[src/rtl/player_motion.sv]
// ============================================================================
// Module   : player_motion
// Purpose  : Sub-cell player stepper with wall/grid checking on a 10x15 maze.
//            Optional macro PLAYER_MOTION_REVERSE_EN allows mid-cell reversal.
// Revision : 1.0  initial release
// ============================================================================
`default_nettype none

module player_motion (
  input  logic         clk,
  input  logic         rst,
  input  logic         step,
  input  logic         button_1,
  input  logic         button_2,
  input  logic [159:0] h_walls,
  input  logic [164:0] v_walls,
  output logic [8:0]   pos_x,
  output logic [8:0]   pos_y,
  output logic [1:0]   direction,
  output logic         busy,
  output logic         done,
  output logic         blocked,
  output logic         cell_entered
);

  localparam logic [1:0] DIR_PX = 2'd0;
  localparam logic [1:0] DIR_PY = 2'd1;
  localparam logic [1:0] DIR_NX = 2'd2;
  localparam logic [1:0] DIR_NY = 2'd3;

  typedef enum logic [1:0] {
    ST_IDLE  = 2'd0,
    ST_CHECK = 2'd1,
    ST_MOVE  = 2'd2
  } state_t;

  state_t     r_state, w_state_next;
  logic [1:0] r_sync1, r_sync2;
  logic [1:0] r_dir_sel;
  logic [1:0] w_sel_dir;
  logic       w_aligned;
  logic       w_hit;
  logic [3:0] w_cx, w_cy, w_wall_col, w_wall_row;
  logic [7:0] w_v_idx, w_h_idx;
  logic [8:0] w_next_x, w_next_y;

  always_ff @(posedge clk or negedge rst) begin
    if (!rst) begin
      r_sync1 <= 2'b00;
      r_sync2 <= 2'b00;
    end else begin
      r_sync1 <= {button_1, button_2};
      r_sync2 <= r_sync1;
    end
  end

  assign w_aligned = (pos_x[4:0] == 5'd0) && (pos_y[4:0] == 5'd0);
  assign w_cx      = pos_x[8:5];
  assign w_cy      = pos_y[8:5];

  always_comb begin
    w_sel_dir = direction;
    if (w_aligned) begin
      w_sel_dir = r_sync2;
    end
`ifdef PLAYER_MOTION_REVERSE_EN
    else if (r_sync2 == (direction ^ 2'b10)) begin
      w_sel_dir = r_sync2;
    end
`endif
  end

  // The wall crossed is the one on the near edge of the destination cell.
  assign w_wall_col = (w_sel_dir == DIR_PX) ? (w_cx + 4'd1) : w_cx;
  assign w_wall_row = (w_sel_dir == DIR_PY) ? (w_cy + 4'd1) : w_cy;
  assign w_v_idx    = 8'd164 - 8'd11 * {4'd0, w_cy} - {4'd0, w_wall_col};
  assign w_h_idx    = 8'd159 - 8'd10 * {4'd0, w_wall_row} - {4'd0, w_cx};

  always_comb begin
    w_hit = 1'b0;
    case (w_sel_dir)
      DIR_PX:  w_hit = (w_cx == 4'd9)  || v_walls[w_v_idx];
      DIR_NX:  w_hit = (w_cx == 4'd0)  || v_walls[w_v_idx];
      DIR_PY:  w_hit = (w_cy == 4'd14) || h_walls[w_h_idx];
      default: w_hit = (w_cy == 4'd0)  || h_walls[w_h_idx];
    endcase
  end

  always_comb begin
    w_next_x = pos_x;
    w_next_y = pos_y;
    case (r_dir_sel)
      DIR_PX:  w_next_x = pos_x + 9'd1;
      DIR_NX:  w_next_x = pos_x - 9'd1;
      DIR_PY:  w_next_y = pos_y + 9'd1;
      default: w_next_y = pos_y - 9'd1;
    endcase
  end

  always_ff @(posedge clk or negedge rst) begin
    if (!rst) begin
      r_state <= ST_IDLE;
    end else begin
      r_state <= w_state_next;
    end
  end

  always_comb begin
    w_state_next = r_state;
    case (r_state)
      ST_IDLE:  if (step) w_state_next = ST_CHECK;
      ST_CHECK: w_state_next = ST_MOVE;
      ST_MOVE:  w_state_next = ST_IDLE;
      default:  w_state_next = ST_IDLE;
    endcase
  end

  assign busy = (r_state != ST_IDLE);

  always_ff @(posedge clk or negedge rst) begin
    if (!rst) begin
      pos_x        <= 9'd0;
      pos_y        <= 9'd0;
      direction    <= DIR_PX;
      r_dir_sel    <= DIR_PX;
      blocked      <= 1'b0;
      done         <= 1'b0;
      cell_entered <= 1'b0;
    end else begin
      done         <= 1'b0;
      cell_entered <= 1'b0;
      case (r_state)
        ST_CHECK: begin
          r_dir_sel <= w_sel_dir;
          blocked   <= w_aligned && w_hit;
        end
        ST_MOVE: begin
          done <= 1'b1;
          if (!blocked) begin
            direction    <= r_dir_sel;
            pos_x        <= w_next_x;
            pos_y        <= w_next_y;
            cell_entered <= (w_next_x[4:0] == 5'd0) && (w_next_y[4:0] == 5'd0);
          end
        end
        default: ;
      endcase
    end
  end

endmodule

`default_nettype wire

[config.mk]
export PLATFORM = ihp-sg13g2
export DESIGN_NAME = player_motion
export DESIGN_NICKNAME = d
export VERILOG_FILES = /design/src/rtl/player_motion.sv
export SDC_FILE = /design/constraint.sdc
export NUM_CORES = 1
export LEC_CHECK = 0
export BUFFER_PORTS_ARGS = -buffer_cell sg13g2_buf_2
export CAP_MARGIN = 0
export CORE_UTILIZATION = 51
export DETAILED_ROUTE_END_ITERATION = 10
export PLACE_DENSITY_LB_ADDON = 0.15
export SLEW_MARGIN = 20
export SYNTH_ARGS = -nofsm -noshare
export SYNTH_HDL_FRONTEND = slang
export SYNTH_SLANG_ARGS = --single-unit
[constraint.sdc]
create_clock -name clk -period 3.1 [get_ports clk]
set_input_delay 0.31 -clock clk [delete_from_list [all_inputs] [get_ports clk]]
set_output_delay 0.31 -clock clk [all_outputs]
set_load 0.005 [all_outputs]
# Yosys cells after proc, flatten, opt, wreduce, memory -nomap -nowiden

Cells that the tools add are included.

$add $sub $neg: 10
Multiply operators: 2
Div/mod/pow operators: 0
Magnitude comparators: 2
Eq/ne operators: 9
Shift-type cells: 0
Muxes and demuxes: 15
Bitwise gates (word level): 2
Reduce and logical (&&, ||, !) cells: 22

Operators with widths:

| kind                                                                  | count |
|---|---|
| 9-bit case mux with 2 select lines                                    | 2 |
| 5-bit zero test                                                       | 4 |
| 9-bit by 1-bit adder with 9-bit output, second input constant         | 2 |
| 8-bit by 9-bit < comparator with 1-bit output, second input constant  | 2 |
| 9-bit by 1-bit subtractor with 9-bit output, second input constant    | 2 |
| 1-bit binary-select mux with 8-bit select                             | 2 |
| 8-bit by 4-bit subtractor with 8-bit output                           | 2 |
| 8-bit subtractor, first input constant                                | 2 |
| 4-bit by 1-bit adder with 4-bit output, second input constant         | 2 |
| 4-bit equality test, second input constant                            | 2 |
| 4-bit zero test                                                       | 2 |
| 4-bit by 4-bit multiplier with 8-bit output, first input constant     | 1 |
| 4-bit 2-to-1 mux                                                      | 2 |
| 3-bit by 4-bit multiplier with 7-bit output, first input constant     | 1 |
| 2-bit by 1-bit equality test with 1-bit output, second input constant | 3 |
| 2-bit equality test, second input constant                            | 3 |
| 2-bit zero test                                                       | 3 |
| 3-bit AND reduction                                                   | 2 |
| 1-bit 2-to-1 mux                                                      | 5 |
| 1-bit logical OR                                                      | 4 |
| 2-bit 2-to-1 mux                                                      | 2 |
| 2-bit case mux with 2 select lines                                    | 1 |
| 2-bit nonzero test                                                    | 2 |
| 1-bit logical AND                                                     | 3 |
| 5 further kinds                                                       | 6 |

Bits in registers: 31
Bits in latches: 0
RAM bits: 0
Memory bits (read-only): 0
Input bits: 330
Output and inout bits: 24
Memories kept: 0

# Longest topological paths before layout

Gate-level depths: netlist (run 1).

Depth in word-level cells: 13
Mapped depth: 18

# Least setup slack after synthesis (run 1)

OpenSTA, ideal clock, no wires.

Path type: flip-flop to flip-flop
Start point: register pos_x[3]
End point: register blocked
Library setup time: 0.134 ns
Arrival: 2.588 ns
Slack: 0.378 ns
Stages on the path, launching flop included: 19
Buffers on the path: 5
Cells stage by stage: dfrbpq_1 -> buf_8 -> nor3_2 -> nand4_1 -> buf_4 -> a21o_1 -> buf_2 -> a21o_2 -> buf_8 -> xnor2_1 -> mux2_1 -> xnor2_1 -> xnor2_1 -> buf_2 -> mux4_1 -> mux2_1 -> a22oi_1 -> and4_1 -> a221oi_1

Word-level cells in the longest chain between the ends: 13

Ends and longest elaborated chain:

| element                                        | RTL line | source |
|---|---|---|
| from (decl)                                    | 17       | `output logic [8:0] pos_x,` |
| from (signal assigned)                         | 141      | `pos_x <= w_next_x;` |
| 5-bit zero test (*)                            | 57       | `assign w_aligned = (pos_x[4:0] == 5'd0) && (pos_y[4:0] == 5'd0);` |
| 1-bit logical AND (*)                          | 57       |  |
| 2-bit 2-to-1 mux                               | 63       | `if (w_aligned) begin` |
| 2-bit by 1-bit equality test with 1-bit output | 75, 81   |  |
| 4-bit 2-to-1 mux                               | 75       | `assign w_wall_row = (w_sel_dir == DIR_PY) ? (w_cy + 4'd1) : w_cy;` |
| 3-bit by 4-bit multiplier with 7-bit output    | 77       | `assign w_h_idx = 8'd159 - 8'd10 * {4'd0, w_wall_row} - {4'd0, w_cx};` |
| 8-bit subtractor                               | 77       |  |
| 8-bit by 4-bit subtractor with 8-bit output    | 77       |  |
| 1-bit binary-select mux with 8-bit select      | 84, 85   |  |
| 1-bit 2-to-1 mux (implied by the code)         | 84, 85   |  |
| 1-bit logical OR, on equally long branches     | 85, 84   |  |
| 1-bit case mux with 3 select lines             | 81       | `case (w_sel_dir)` |
| 1-bit logical AND (*)                          | 135      | `blocked <= w_aligned && w_hit;` |
| to (signal assigned)                           | 135      |  |
| to (decl)                                      | 22       | `output logic blocked,` |

Every way passes the cells marked *; elsewhere a longest branch is shown, timed or not. The select of a mux whose other input is x is not followed.
A chain may end at the register's enable or synchronous reset.

# Final worst setup path (run 1)

Start point: register pos_x[0]
End point: register blocked

Same word-level chain as after synthesis.

==> results of run 1 <==
-- timing repair --
action / in CTS / in global routing
endpoints found under the setup margin: 0 / 1
gates resized for setup: 0 / 2
setup buffers: 0 / 6
-- cell type report --
| class | count | area, µm² | share of cell area, % |
|---|---|---|---|
| multi-input combinational | 660 | 9280 | 60.7 |
| timing repair buffer | 476 | 4160 | 27.3 |
| sequential | 31 | 1520 | 9.94 |
| clock buffer | 9 | 212 | 1.39 |
| inverter | 18 | 98.0 | 0.641 |
| clock inverter | 1 | 5.44 | 0.0356 |
-- routing by layer --
metal | vias to the layer above | wire, µm | GRT usage [%]
Metal1 | 3880 | - | -
Metal2 | 3564 | 19200 | 34.5
Metal3 | 283 | 17300 | 22.9
Metal4 | 2 | 1480 | 0.103
Metal5 | - | 3 | 0
-- cell families (layout without fill, tap and decap cells) --
family                    Yosys count  in the layout
muxes                             153            153
xor gates and xnor gates           52             52
and+or+nand+nor                   302            302
buffers and inverters             110            504
DFF                                31             31
AOI/OAI and AO/OA                 153            153
-- metrics by stage --
step	instance area (µm²)	hold WS, ns	util (%)	std cells	setup TNS [ns]
2_1_floorplan	11700	0.184	-	801	0
3_3_place_gp	15000	0.218	67.5	1179	0
3_5_place_dp	15000	0.202	67.5	1179	0
4_1_cts	15200	0.221	68.5	1189	0
5_1_grt	15300	0.217	68.8	1195	-0.0178
6_report	15300	0.211	68.8	1195	0
-- cell usage in the layout, fill, tap and decap left out, types with 2 or more instances in the layout --
| cell | instances |
|---|---|
| and2_1 | 23 |
| o21ai_1 | 42 |
| a21oi_1 | 37 |
| nor2b_1 | 9 |
| dfrbpq_1 | 31 |
| nand2_1 | 76 |
| and3_1 | 14 |
| nand3b_1 | 3 |
| or4_1 | 3 |
| or3_1 | 4 |
| buf_2 | 360 |
| nand2b_1 | 24 |
| a221oi_1 | 23 |
| mux2_1 | 80 |
| a22oi_1 | 42 |
| nor3_2 | 2 |
| inv_1 | 19 |
| nand4_1 | 14 |
| xnor2_1 | 44 |
| mux4_1 | 72 |
| nand3_1 | 39 |
| or2_1 | 4 |
| buf_8 | 12 |
| and4_1 | 5 |
| nor3_1 | 18 |
| nor4_1 | 7 |
| buf_1 | 112 |
| a21o_1 | 8 |
| nor2_1 | 55 |
| xor2_1 | 8 |
-- Yosys cell counts (24+ instances only) --
library cell	instances	area [µm²]
a21oi_1	37	336
a22oi_1	42	456
buf_1	74	537
dfrbpq_1	31	1520
mux2_1	81	1470
mux4_1	72	2740
nand2_1	76	552
nand2b_1	24	218
nand3_1	39	354
nor2_1	55	399
o21ai_1	42	381
xnor2_1	44	639
-- worst max-delay path by stage --
stage | start | endpoint | slack, ns | cells past startpoint
finish | pos_x[0]$_DFFE_PN0P_ | blocked$_DFFE_PN0P_ | 0.17 | 16
global route | pos_x[0]$_DFFE_PN0P_ | blocked$_DFFE_PN0P_ | -0.02 | 16
CTS | pos_x[0]$_DFFE_PN0P_ | blocked$_DFFE_PN0P_ | 0.06 | 15
detailed placement | pos_x[0]$_DFFE_PN0P_ | blocked$_DFFE_PN0P_ | 0.09 | 15
global placement | pos_x[0]$_DFFE_PN0P_ | blocked$_DFFE_PN0P_ | 0.16 | 15
floorplan | pos_x[3]$_DFFE_PN0P_ | blocked$_DFFE_PN0P_ | 0.38 | 18
-- registers in the layout, summed over array words and instances, names as in the netlist --
signal,count
r_state,2
pos_y,9
blocked,1
direction,2
r_sync2,2
r_sync1,2
r_dir_sel,2
pos_x,9
cell_entered,1
done,1
-- worst reg2reg max path: cells and delay by family, from the launching register on --
kind	cells	stage delay [ns]
muxes	2	0.40
AOI/OAI and AO/OA	5	0.78
buffers and inverters	3	0.46
DFF	1	0.23
and+or+nand+nor	5	0.82
xor gates and xnor gates	1	0.12
==> impl_metrics.prom, run 1 <==
# TYPE chip_impl_metric gauge
chip_impl_metric{name="synth_xor_area_share",unit="%"} 6.46
chip_impl_info{name="synth_comb_area_leader",value="multiplexers"} 1
chip_impl_metric{name="grt_first_pass_wirelength",unit="µm"} 56000
chip_impl_metric{name="timing.final.crit_share",unit="%"} 94.7
chip_impl_info{name="timing_worst_setup_path_type",value="register to register"} 1
chip_impl_metric{name="finalWeightedCongestion",unit=""} 0.698
chip_impl_metric{name="worstPathMaxFanout",unit=""} 8
chip_impl_metric{name="cts.reportedPaths.clkPinSlew",unit="ns"} 0.03
chip_impl_metric{name="grt_antenna_before_repair",unit=""} 0
chip_impl_metric{name="initial_core_utilization",unit="%"} 52.6
chip_impl_metric{name="chipHeight",unit="µm"} 186
chip_impl_info{name="min-delay-path-class",value="register to register"} 1
chip_impl_metric{name="postSynthNetCount",unit=""} 1131
chip_impl_metric{name="critical_path_arrival",unit="ns"} 2.97
chip_impl_metric{name="finalWirelength",unit="µm"} 38000
chip_impl_metric{name="dieWidth",unit="µm"} 186
chip_impl_metric{name="cts-htree-levels",unit=""} 3
chip_impl_info{name="path_delay_family",value="simple AND/OR/NAND/NOR gates"} 1
chip_impl_info{name="launch_point_of_the_worst_reg_to_reg_path",value="pos_x[0]$_DFFE_PN0P_"} 1
chip_impl_metric{name="cp_slowest_stage_delay",unit="ns"} 0.28
chip_impl_metric{name="cts.sink_count",unit=""} 31
chip_impl_metric{name="sequential_area_share_after_synthesis",unit="%"} 13.0
chip_impl_info{name="hold_path_end",value="r_sync2[1]$_DFF_PN0_"} 1
chip_impl_metric{name="vias_in_the_first_global_route",unit=""} 7783
chip_impl_metric{name="synth_cell_types",unit=""} 34
chip_impl_metric{name="antenna_violating_nets_post_route",unit=""} 0
chip_impl_metric{name="synth.ff_latch_count",unit=""} 31
chip_impl_metric{name="fp-row-count",unit=""} 39
chip_impl_metric{name="drv_slew",unit=""} 0
chip_impl_metric{name="max-clock-path-buffers",unit=""} 2
chip_impl_metric{name="dr_total_vias",unit=""} 7729
chip_impl_metric{name="synth.yosys.warnings",unit=""} 1
chip_impl_metric{name="final-setup-viol-count",unit=""} 0
chip_impl_metric{name="post_drt_via_cell_ratio",unit=""} 6.47
chip_impl_metric{name="placement.setup.worst_slack",unit="ns"} 0.0866
chip_impl_metric{name="fin_skew",unit="ns"} 0.00511
chip_impl_metric{name="drt-initial-drc-count",unit=""} 586
chip_impl_metric{name="grt_use_total",unit="%"} 14.1
chip_impl_metric{name="transition_time_at_the_pin_with_the_least_slew_margin",unit="ns"} 0.435
chip_impl_info{name="hold_start",value="r_sync1[1]$_DFF_PN0_"} 1
chip_impl_metric{name="slew-limit-headroom",unit="%"} 82.7
chip_impl_metric{name="antenna-diode-count",unit=""} 0
chip_impl_metric{name="reg2reg_depth",unit=""} 16
chip_impl_metric{name="count_of_input_and_output_buffers",unit=""} 353
chip_impl_metric{name="hpwl",unit="µm"} 32800
chip_impl_metric{name="timing.max_cap.violations",unit=""} 0
chip_impl_metric{name="synth_area_per_cell",unit="µm²"} 14.6
chip_impl_metric{name="area_growth",unit="%"} 30.7
chip_impl_metric{name="grt_start_max_net_pins",unit=""} 9
chip_impl_metric{name="postCtsHoldBufs",unit=""} 0
chip_impl_metric{name="final_net_count",unit=""} 1526
chip_impl_metric{name="grt.overflow.total",unit=""} 0
chip_impl_info{name="cts_tree",value="built"} 1
chip_impl_metric{name="first_pass_iters",unit=""} 4
chip_impl_metric{name="syn-instance-count",unit=""} 801
chip_impl_metric{name="synth.area.mux_share",unit="%"} 36.0
chip_impl_info{name="cp_cell_sequence",value="nor2_1 > nand4_1 > buf_1 > buf_1 > a22oi_1 > mux2_1 > nor3_1 > a221oi_1 > o21ai_1 > and2_1 > xnor2_1 > buf_8 > mux2_1 > a22oi_1 > and4_1 > a221oi_1"} 1
chip_impl_metric{name="r2r_slack",unit="ns"} 0.17
chip_impl_metric{name="clock_latency",unit="ns"} 0.17
chip_impl_metric{name="tapCellCount",unit=""} 0
chip_impl_info{name="ctsRootBufferMaster",value="buf_8"} 1
chip_impl_metric{name="dieArea",unit="µm²"} 34800
chip_impl_metric{name="syn_area",unit="µm²"} 11700
chip_impl_metric{name="report.final.hold_viol_count",unit=""} 0
chip_impl_metric{name="io_pins",unit=""} 354
chip_impl_metric{name="crit_required",unit="ns"} 3.14
chip_impl_metric{name="setup_ws",unit="ns"} 0.165
chip_impl_info{name="timing.critical_path.from_type",value="register"} 1
chip_impl_metric{name="tritoncts.num_buffers",unit=""} 9
chip_impl_metric{name="drc",unit=""} 0
chip_impl_metric{name="synth-simple-area-share",unit="%"} 23.0
chip_impl_metric{name="worstHoldPathCells",unit=""} 0
chip_impl_metric{name="routedWlPerCell",unit="µm"} 31.8
chip_impl_metric{name="final_layout_size_suffix_gt1_share",unit="%"} 31.7
chip_impl_metric{name="synth_compound_gate_area_share",unit="%"} 13.9
chip_impl_info{name="setup.worst_path.end_class",value="register"} 1
chip_impl_metric{name="number_of_max_fanout_violations_in_the_final_report",unit=""} 0
chip_impl_metric{name="cp.buffers_inverters",unit=""} 3
chip_impl_info{name="crit-reg2reg-capture",value="blocked$_DFFE_PN0P_"} 1
chip_impl_metric{name="design.core.area",unit="µm²"} 22200
chip_impl_info{name="synth_top_flop_cell",value="dfrbpq_1"} 1
chip_impl_metric{name="fin_crit",unit="ns"} 2.93
chip_impl_info{name="outcome",value="finished, final reports clean"} 1
chip_impl_metric{name="layout.filler_cells",unit=""} 1189
chip_impl_info{name="crit_path_top_delay_cell",value="a22oi_1"} 1
chip_impl_metric{name="fmaxAchievable",unit="GHz"} 0.341
Power of run 1 is not shown: default switching activity piles up to over one toggle a cycle in this logic, so the estimate is an artifact.
==> inputs of run 2 (changes only) <==
Settings changed: ABC_AREA set to 1.
==> impl_metrics.prom, run 2 <==
# TYPE chip_impl_metric gauge
chip_impl_metric{name="dr_total_vias",unit=""} 8507
chip_impl_info{name="final_common_cell",value="buf_2"} 1
chip_impl_info{name="path_delay_family",value="simple AND/OR/NAND/NOR gates"} 1
chip_impl_metric{name="fin_skew",unit="ns"} 0.00222
chip_impl_metric{name="grt_start_max_net_pins",unit=""} 9
chip_impl_metric{name="max-clock-path-buffers",unit=""} 2
chip_impl_info{name="cts_tree",value="built"} 1
chip_impl_info{name="layout.cells.most_common_list",value="buf_2 (367), nand2_1 (156), o21ai_1 (131)"} 1
chip_impl_metric{name="timing.max_cap.violations",unit=""} 0
chip_impl_metric{name="synth_area_per_cell",unit="µm²"} 10.3
chip_impl_metric{name="postSynthNetCount",unit=""} 1431
chip_impl_metric{name="tapCellCount",unit=""} 0
chip_impl_metric{name="routedWlPerCell",unit="µm"} 23.3
chip_impl_info{name="synth.top_cells.by_count",value="nand2_1 (160), o21ai_1 (131), a21oi_1 (129)"} 1
chip_impl_metric{name="cts.reportedPaths.clkPinSlew",unit="ns"} 0.03
chip_impl_metric{name="antenna-diode-count",unit=""} 0
chip_impl_metric{name="drc",unit=""} 0
chip_impl_metric{name="vias_in_the_first_global_route",unit=""} 8127
chip_impl_metric{name="post_drt_via_cell_ratio",unit=""} 5.63
chip_impl_metric{name="design.core.area",unit="µm²"} 21900
chip_impl_info{name="worst_setup_path_startpoint",value="pos_y[4]$_DFFE_PN0P_"} 1
chip_impl_metric{name="cts.sink_count",unit=""} 31
chip_impl_metric{name="grt_use_total",unit="%"} 13.2
chip_impl_metric{name="grt_first_pass_wirelength",unit="µm"} 52400
chip_impl_metric{name="cts-htree-levels",unit=""} 3
chip_impl_metric{name="dieArea",unit="µm²"} 33900
chip_impl_metric{name="synth_top_cell_area_share",unit="%"} 13.4
chip_impl_metric{name="fmaxAchievable",unit="GHz"} 0.355
chip_impl_metric{name="finalWirelength",unit="µm"} 35200
chip_impl_metric{name="tritoncts.num_buffers",unit=""} 9
chip_impl_metric{name="fp-row-count",unit=""} 39
chip_impl_info{name="post-synth-top-count-cell",value="nand2_1"} 1
chip_impl_metric{name="worstPathMaxFanout",unit=""} 7
chip_impl_metric{name="final-setup-viol-count",unit=""} 0
chip_impl_metric{name="synth.ff_latch_count",unit=""} 31
chip_impl_metric{name="first_pass_iters",unit=""} 6
chip_impl_metric{name="transition_time_at_the_pin_with_the_least_slew_margin",unit="ns"} 0.373
chip_impl_info{name="setup.worst_path.end_class",value="register"} 1
chip_impl_metric{name="drv_slew",unit=""} 0
chip_impl_metric{name="cp_slowest_stage_delay",unit="ns"} 0.30
chip_impl_metric{name="area_growth",unit="%"} 32.9
chip_impl_info{name="synth_area_leader_cell",value="dfrbpq_1"} 1
chip_impl_metric{name="dieWidth",unit="µm"} 184
chip_impl_metric{name="postCtsHoldBufs",unit=""} 0
chip_impl_metric{name="layout.filler_cells",unit=""} 1273
chip_impl_metric{name="chipHeight",unit="µm"} 184
chip_impl_metric{name="report.final.hold_viol_count",unit=""} 0
chip_impl_info{name="outcome",value="finished, final reports clean"} 1
chip_impl_metric{name="synth.yosys.warnings",unit=""} 1
chip_impl_metric{name="numPlacedInstances",unit=""} 1485
chip_impl_metric{name="io_pins",unit=""} 354
chip_impl_metric{name="fin_crit",unit="ns"} 2.81
chip_impl_metric{name="hpwl",unit="µm"} 30800
chip_impl_metric{name="drt-initial-drc-count",unit=""} 663
chip_impl_info{name="synth_top_flop_cell",value="dfrbpq_1"} 1
chip_impl_info{name="critical-path-top-cell-by-count",value="nand2_2"} 1
chip_impl_metric{name="critical_path_arrival",unit="ns"} 2.87
chip_impl_metric{name="multi_input_area",unit="µm²"} 8890
chip_impl_metric{name="slew-limit-headroom",unit="%"} 85.1
chip_impl_metric{name="clock_latency",unit="ns"} 0.17
chip_impl_info{name="reg.largest.list",value="pos_x: 9 flops, pos_y: 9 flops"} 1
chip_impl_info{name="crit_path_top_delay_cell",value="xor2_1"} 1
chip_impl_metric{name="register_area",unit="µm²"} 1520
chip_impl_info{name="hold_start",value="r_sync1[1]$_DFF_PN0_"} 1
chip_impl_metric{name="grt_antenna_before_repair",unit=""} 0
chip_impl_metric{name="crit_required",unit="ns"} 3.15
chip_impl_info{name="min-delay-path-class",value="register to register"} 1
chip_impl_metric{name="finalWeightedCongestion",unit=""} 0.629
chip_impl_metric{name="final_layout_size_suffix_gt1_share",unit="%"} 28.2
chip_impl_info{name="timing_worst_setup_path_type",value="register to register"} 1
chip_impl_info{name="ctsRootBufferMaster",value="buf_8"} 1
chip_impl_metric{name="number_of_max_fanout_violations_in_the_final_report",unit=""} 0
chip_impl_metric{name="timing.final.crit_share",unit="%"} 90.8
chip_impl_info{name="cells_taking_the_most_area_after_synthesis",value="dfrbpq_1 (13%), o21ai_1 (10%), a21oi_1 (10%)"} 1
chip_impl_metric{name="sequential_area_share_after_synthesis",unit="%"} 13.4
chip_impl_metric{name="antenna_violating_nets_post_route",unit=""} 0
chip_impl_metric{name="cp.buffers_inverters",unit=""} 3
chip_impl_info{name="timing.critical_path.from_type",value="register"} 1
chip_impl_metric{name="count_of_input_and_output_buffers",unit=""} 353
chip_impl_metric{name="initial_core_utilization",unit="%"} 51.7
chip_impl_metric{name="final_net_count",unit=""} 1842
chip_impl_metric{name="final_cells",unit=""} 1511
chip_impl_metric{name="syn_area",unit="µm²"} 11400
chip_impl_metric{name="syn-instance-count",unit=""} 1101
chip_impl_info{name="launch_point_of_the_worst_reg_to_reg_path",value="pos_y[4]$_DFFE_PN0P_"} 1
chip_impl_metric{name="synth_cell_types",unit=""} 30
chip_impl_metric{name="grt.overflow.total",unit=""} 0
[run 2: changes by cell type in the layout (fill, tap and decap cells not counted), sizes merged, moves of 13 or more]
cell and change:
a221oi -15, nand3 +41, nand2 +105, and2 -20
a22oi -42, and3 -13, inv +47, nand2b +101
a21oi +95, mux4 -72, nor2b +61, nor2 +27
mux2 -46, o21ai +89
[run 2: final cells by class]
type	count	area share (%)
multi-input cells	936	59.0
repair buffers	469	27.1
flip-flops and latches	31	10.1
inverters	65	2.43
clock buffers	9	1.41
clock inverters	1	0.0361
[run 2: metal layers]
layer	vias up	GRT usage (%)	routed length [µm]
Metal4	0	0.437	1980
Metal5	-	0	0
Metal2	3732	34.5	18400
Metal1	4484	-	-
Metal3	291	19.5	14900
[run 2: path summary, 6_finish.rpt]
kind	endpoint	slack [ns]	cells after the start
setup reg to reg	blocked$_DFFE_PN0P_	0.29	25
hold reg to reg	r_sync2[1]$_DFF_PN0_	0.19	0
setup / recovery	blocked$_DFFE_PN0P_	0.29	25
max in group asynchronous	r_sync1[0]$_DFF_PN0_	2.06	4
hold / removal	r_sync2[1]$_DFF_PN0_	0.19	0
min in group asynchronous	r_state[1]$_DFFE_PN0P_	0.37	1
[run 2: cells by family (layout without fill, tap and decap cells)]
group / after synthesis / in the layout / synth area share [%]
compound gates: 272 / 272 / 22.3
xor+xnor: 59 / 59 / 7.54
buf+inv: 134 / 544 / 8.44
flops: 31 / 31 / 13.4
mux: 35 / 35 / 5.59
simple gates: 570 / 570 / 42.7
[run 2: timing repair]
action | in CTS | in global routing
endpoints found under the setup margin | 0 | 1
setup buffers | 0 | 16
gates resized for setup | 0 | 14
[run 2: metrics by stage]
step	hold WS (ns)	setup TNS (ns)	worst slack, ns	instance area (µm²)	utilization [%]
after floorplan	0.184	0	0.726	11400	-
after global placement	0.185	0	0.282	14700	67.0
after detailed placement	0.188	0	0.220	14700	67.0
after CTS	0.195	0	0.216	14900	68.0
after global routing	0.198	-0.0192	-0.0192	15100	68.8
final	0.193	0	0.286	15100	68.8
Power of run 2 is left out for the same reason.
==> inputs of run 3 (changes only) <==
Settings changed: GPL_TIMING_DRIVEN set to 0.
==> impl_metrics.prom, run 3 (synthesis gave the netlist of run 2 again) <==
# TYPE chip_impl_metric gauge
chip_impl_metric{name="layout.core_utilization",unit="%"} 71.5
chip_impl_metric{name="drv_slew",unit=""} 0
chip_impl_info{name="final_common_cell",value="buf_2"} 1
chip_impl_metric{name="postCtsHoldBufs",unit=""} 0
chip_impl_info{name="setup.worst_path.end_class",value="register"} 1
chip_impl_metric{name="transition_time_at_the_pin_with_the_least_slew_margin",unit="ns"} 0.338
chip_impl_metric{name="dpl_cell_area",unit="µm²"} 15000
chip_impl_metric{name="first_pass_iters",unit=""} 5
chip_impl_metric{name="grt_use_total",unit="%"} 15.0
chip_impl_metric{name="antenna-diode-count",unit=""} 0
chip_impl_metric{name="antenna_violating_nets_post_route",unit=""} 0
chip_impl_metric{name="io_pins",unit=""} 354
chip_impl_metric{name="area_growth",unit="%"} 38.2
chip_impl_metric{name="r2r_slack",unit="ns"} 0.18
chip_impl_metric{name="routedWlPerCell",unit="µm"} 25.5
chip_impl_metric{name="grt_antenna_before_repair",unit=""} 0
chip_impl_metric{name="dieArea",unit="µm²"} 33900
chip_impl_metric{name="post_drt_via_cell_ratio",unit=""} 5.87
chip_impl_metric{name="timing.final.crit_share",unit="%"} 94.3
chip_impl_metric{name="cp_slowest_stage_delay",unit="ns"} 0.20
chip_impl_metric{name="drc",unit=""} 0
chip_impl_metric{name="worstHoldPathCells",unit=""} 0
chip_impl_info{name="path_delay_family",value="simple AND/OR/NAND/NOR gates"} 1
chip_impl_info{name="cts_tree",value="built"} 1
chip_impl_metric{name="crit_required",unit="ns"} 3.15
chip_impl_info{name="min-delay-path-class",value="register to register"} 1
chip_impl_metric{name="final_net_count",unit=""} 1894
chip_impl_metric{name="timing.max_cap.violations",unit=""} 0
chip_impl_metric{name="finalWirelength",unit="µm"} 39900
chip_impl_metric{name="dieWidth",unit="µm"} 184
chip_impl_metric{name="clock_latency",unit="ns"} 0.17
chip_impl_info{name="launch_point_of_the_worst_reg_to_reg_path",value="pos_y[4]$_DFFE_PN0P_"} 1
chip_impl_info{name="ctsRootBufferMaster",value="buf_8"} 1
chip_impl_info{name="crit_path_top_delay_cell",value="dfrbpq_2"} 1
chip_impl_metric{name="report.final.hold_viol_count",unit=""} 0
chip_impl_metric{name="number_of_max_fanout_violations_in_the_final_report",unit=""} 0
chip_impl_metric{name="finalWeightedCongestion",unit=""} 0.616
chip_impl_metric{name="grt_start_max_net_pins",unit=""} 9
chip_impl_metric{name="cts.sink_count",unit=""} 31
chip_impl_metric{name="grt.overflow.total",unit=""} 0
chip_impl_metric{name="initial_core_utilization",unit="%"} 51.7
chip_impl_metric{name="fin_hold_ws",unit="ns"} 0.192
chip_impl_metric{name="tapCellCount",unit=""} 0
chip_impl_metric{name="logic_depth_of_the_worst_path_buffers_included",unit=""} 30
chip_impl_metric{name="grt_first_pass_wirelength",unit="µm"} 58400
chip_impl_metric{name="vias_in_the_first_global_route",unit=""} 8641
chip_impl_info{name="hold_start",value="r_sync1[0]$_DFF_PN0_"} 1
chip_impl_metric{name="hpwl",unit="µm"} 34200
chip_impl_metric{name="layout.filler_cells",unit=""} 1228
chip_impl_metric{name="fin_crit",unit="ns"} 2.92
chip_impl_metric{name="design.core.area",unit="µm²"} 21900
chip_impl_info{name="timing_worst_setup_path_type",value="register to register"} 1
chip_impl_info{name="outcome",value="finished, final reports clean"} 1
chip_impl_metric{name="multi_input_area",unit="µm²"} 8920
chip_impl_info{name="critical-path-top-cell-by-count",value="nand2_2"} 1
chip_impl_info{name="timing.critical_path.from_type",value="register"} 1
chip_impl_info{name="layout.cells.most_common_list",value="buf_2 (380), nand2_1 (152), o21ai_1 (131)"} 1
chip_impl_metric{name="worstPathMaxFanout",unit=""} 8
chip_impl_metric{name="max-clock-path-buffers",unit=""} 2
chip_impl_metric{name="cts-htree-levels",unit=""} 3
chip_impl_metric{name="fp-row-count",unit=""} 39
chip_impl_metric{name="drt-initial-drc-count",unit=""} 676
chip_impl_info{name="reg.largest.list",value="pos_x: 9 flops, pos_y: 9 flops"} 1
chip_impl_metric{name="final-setup-viol-count",unit=""} 0
chip_impl_info{name="crit-reg2reg-capture",value="blocked$_DFFE_PN0P_"} 1
chip_impl_metric{name="final_layout_size_suffix_gt1_share",unit="%"} 30.1
chip_impl_info{name="hold_path_end",value="r_sync2[0]$_DFF_PN0_"} 1
chip_impl_metric{name="slew-limit-headroom",unit="%"} 86.5
chip_impl_metric{name="fin_skew",unit="ns"} 0.00367
chip_impl_metric{name="cp.buffers_inverters",unit=""} 8
chip_impl_metric{name="tritoncts.num_buffers",unit=""} 9
chip_impl_metric{name="final_design_area_no_fill",unit="µm²"} 15700
chip_impl_metric{name="dr_total_vias",unit=""} 9177
chip_impl_metric{name="critical_path_arrival",unit="ns"} 2.97
chip_impl_metric{name="register_area",unit="µm²"} 1520
chip_impl_metric{name="cts.reportedPaths.clkPinSlew",unit="ns"} 0.02
chip_impl_metric{name="count_of_input_and_output_buffers",unit=""} 353
chip_impl_metric{name="chipHeight",unit="µm"} 184
chip_impl_metric{name="reg2reg_depth",unit=""} 30
chip_impl_metric{name="fmaxAchievable",unit="GHz"} 0.342
## run 3: changes by cell type in the layout (fill, tap and decap cells not counted), moves of 2 or more
cell	previous run	this run
buf_1	101	121
buf_4	0	16
buf_2	367	380
nand2_1	156	152
nand2_2	25	29
buf_8	10	13
dfrbpq_1	31	28
dfrbpq_2	0	3
inv_1	59	57
inv_2	7	9
## run 3: worst max-delay path by stage
stage / start / end / slack, ns
after floorplan: pos_y[4]$_DFFE_PN0P_ / blocked$_DFFE_PN0P_ / 0.73
after global placement: pos_y[3]$_DFFE_PN0P_ / blocked$_DFFE_PN0P_ / 0.19
after detailed placement: pos_y[3]$_DFFE_PN0P_ / blocked$_DFFE_PN0P_ / -0.16
after CTS: pos_y[3]$_DFFE_PN0P_ / blocked$_DFFE_PN0P_ / 0.01
after global routing: pos_x[4]$_DFFE_PN0P_ / blocked$_DFFE_PN0P_ / -0.05
final: pos_y[4]$_DFFE_PN0P_ / blocked$_DFFE_PN0P_ / 0.18
## run 3: stage by stage
stage	setup slack (ns)	std cells	TNS [ns]
finish	0.176	1563	0
global route	-0.0470	1563	-0.0470
CTS	0.0112	1532	0
detailed placement	-0.156	1522	-0.156
global placement	0.190	1454	0
floorplan	0.726	1101	0
## run 3: final cells by class
cell class                 count  area share (%)
multi-input combinational    936            56.9
timing repair buffer         453            25.8
sequential                    31            9.72
buffer                        68            3.85
inverter                      65            2.36
clock buffer                   9            1.35
clock inverter                 1          0.0347
## run 3: per-layer routing
metal,wire [µm],track usage (%)
Metal2,20100,38.8
Metal3,16900,22.1
Metal5,13,0
Metal4,2950,0.914
## run 3: what timing repair did
item,4_1_cts,5_1_grt
setup buffers,0,32
setup endpoints to repair,1,1
resized for setup,12,52
pin swaps,1,28
Power of run 3 is left out for the same reason.
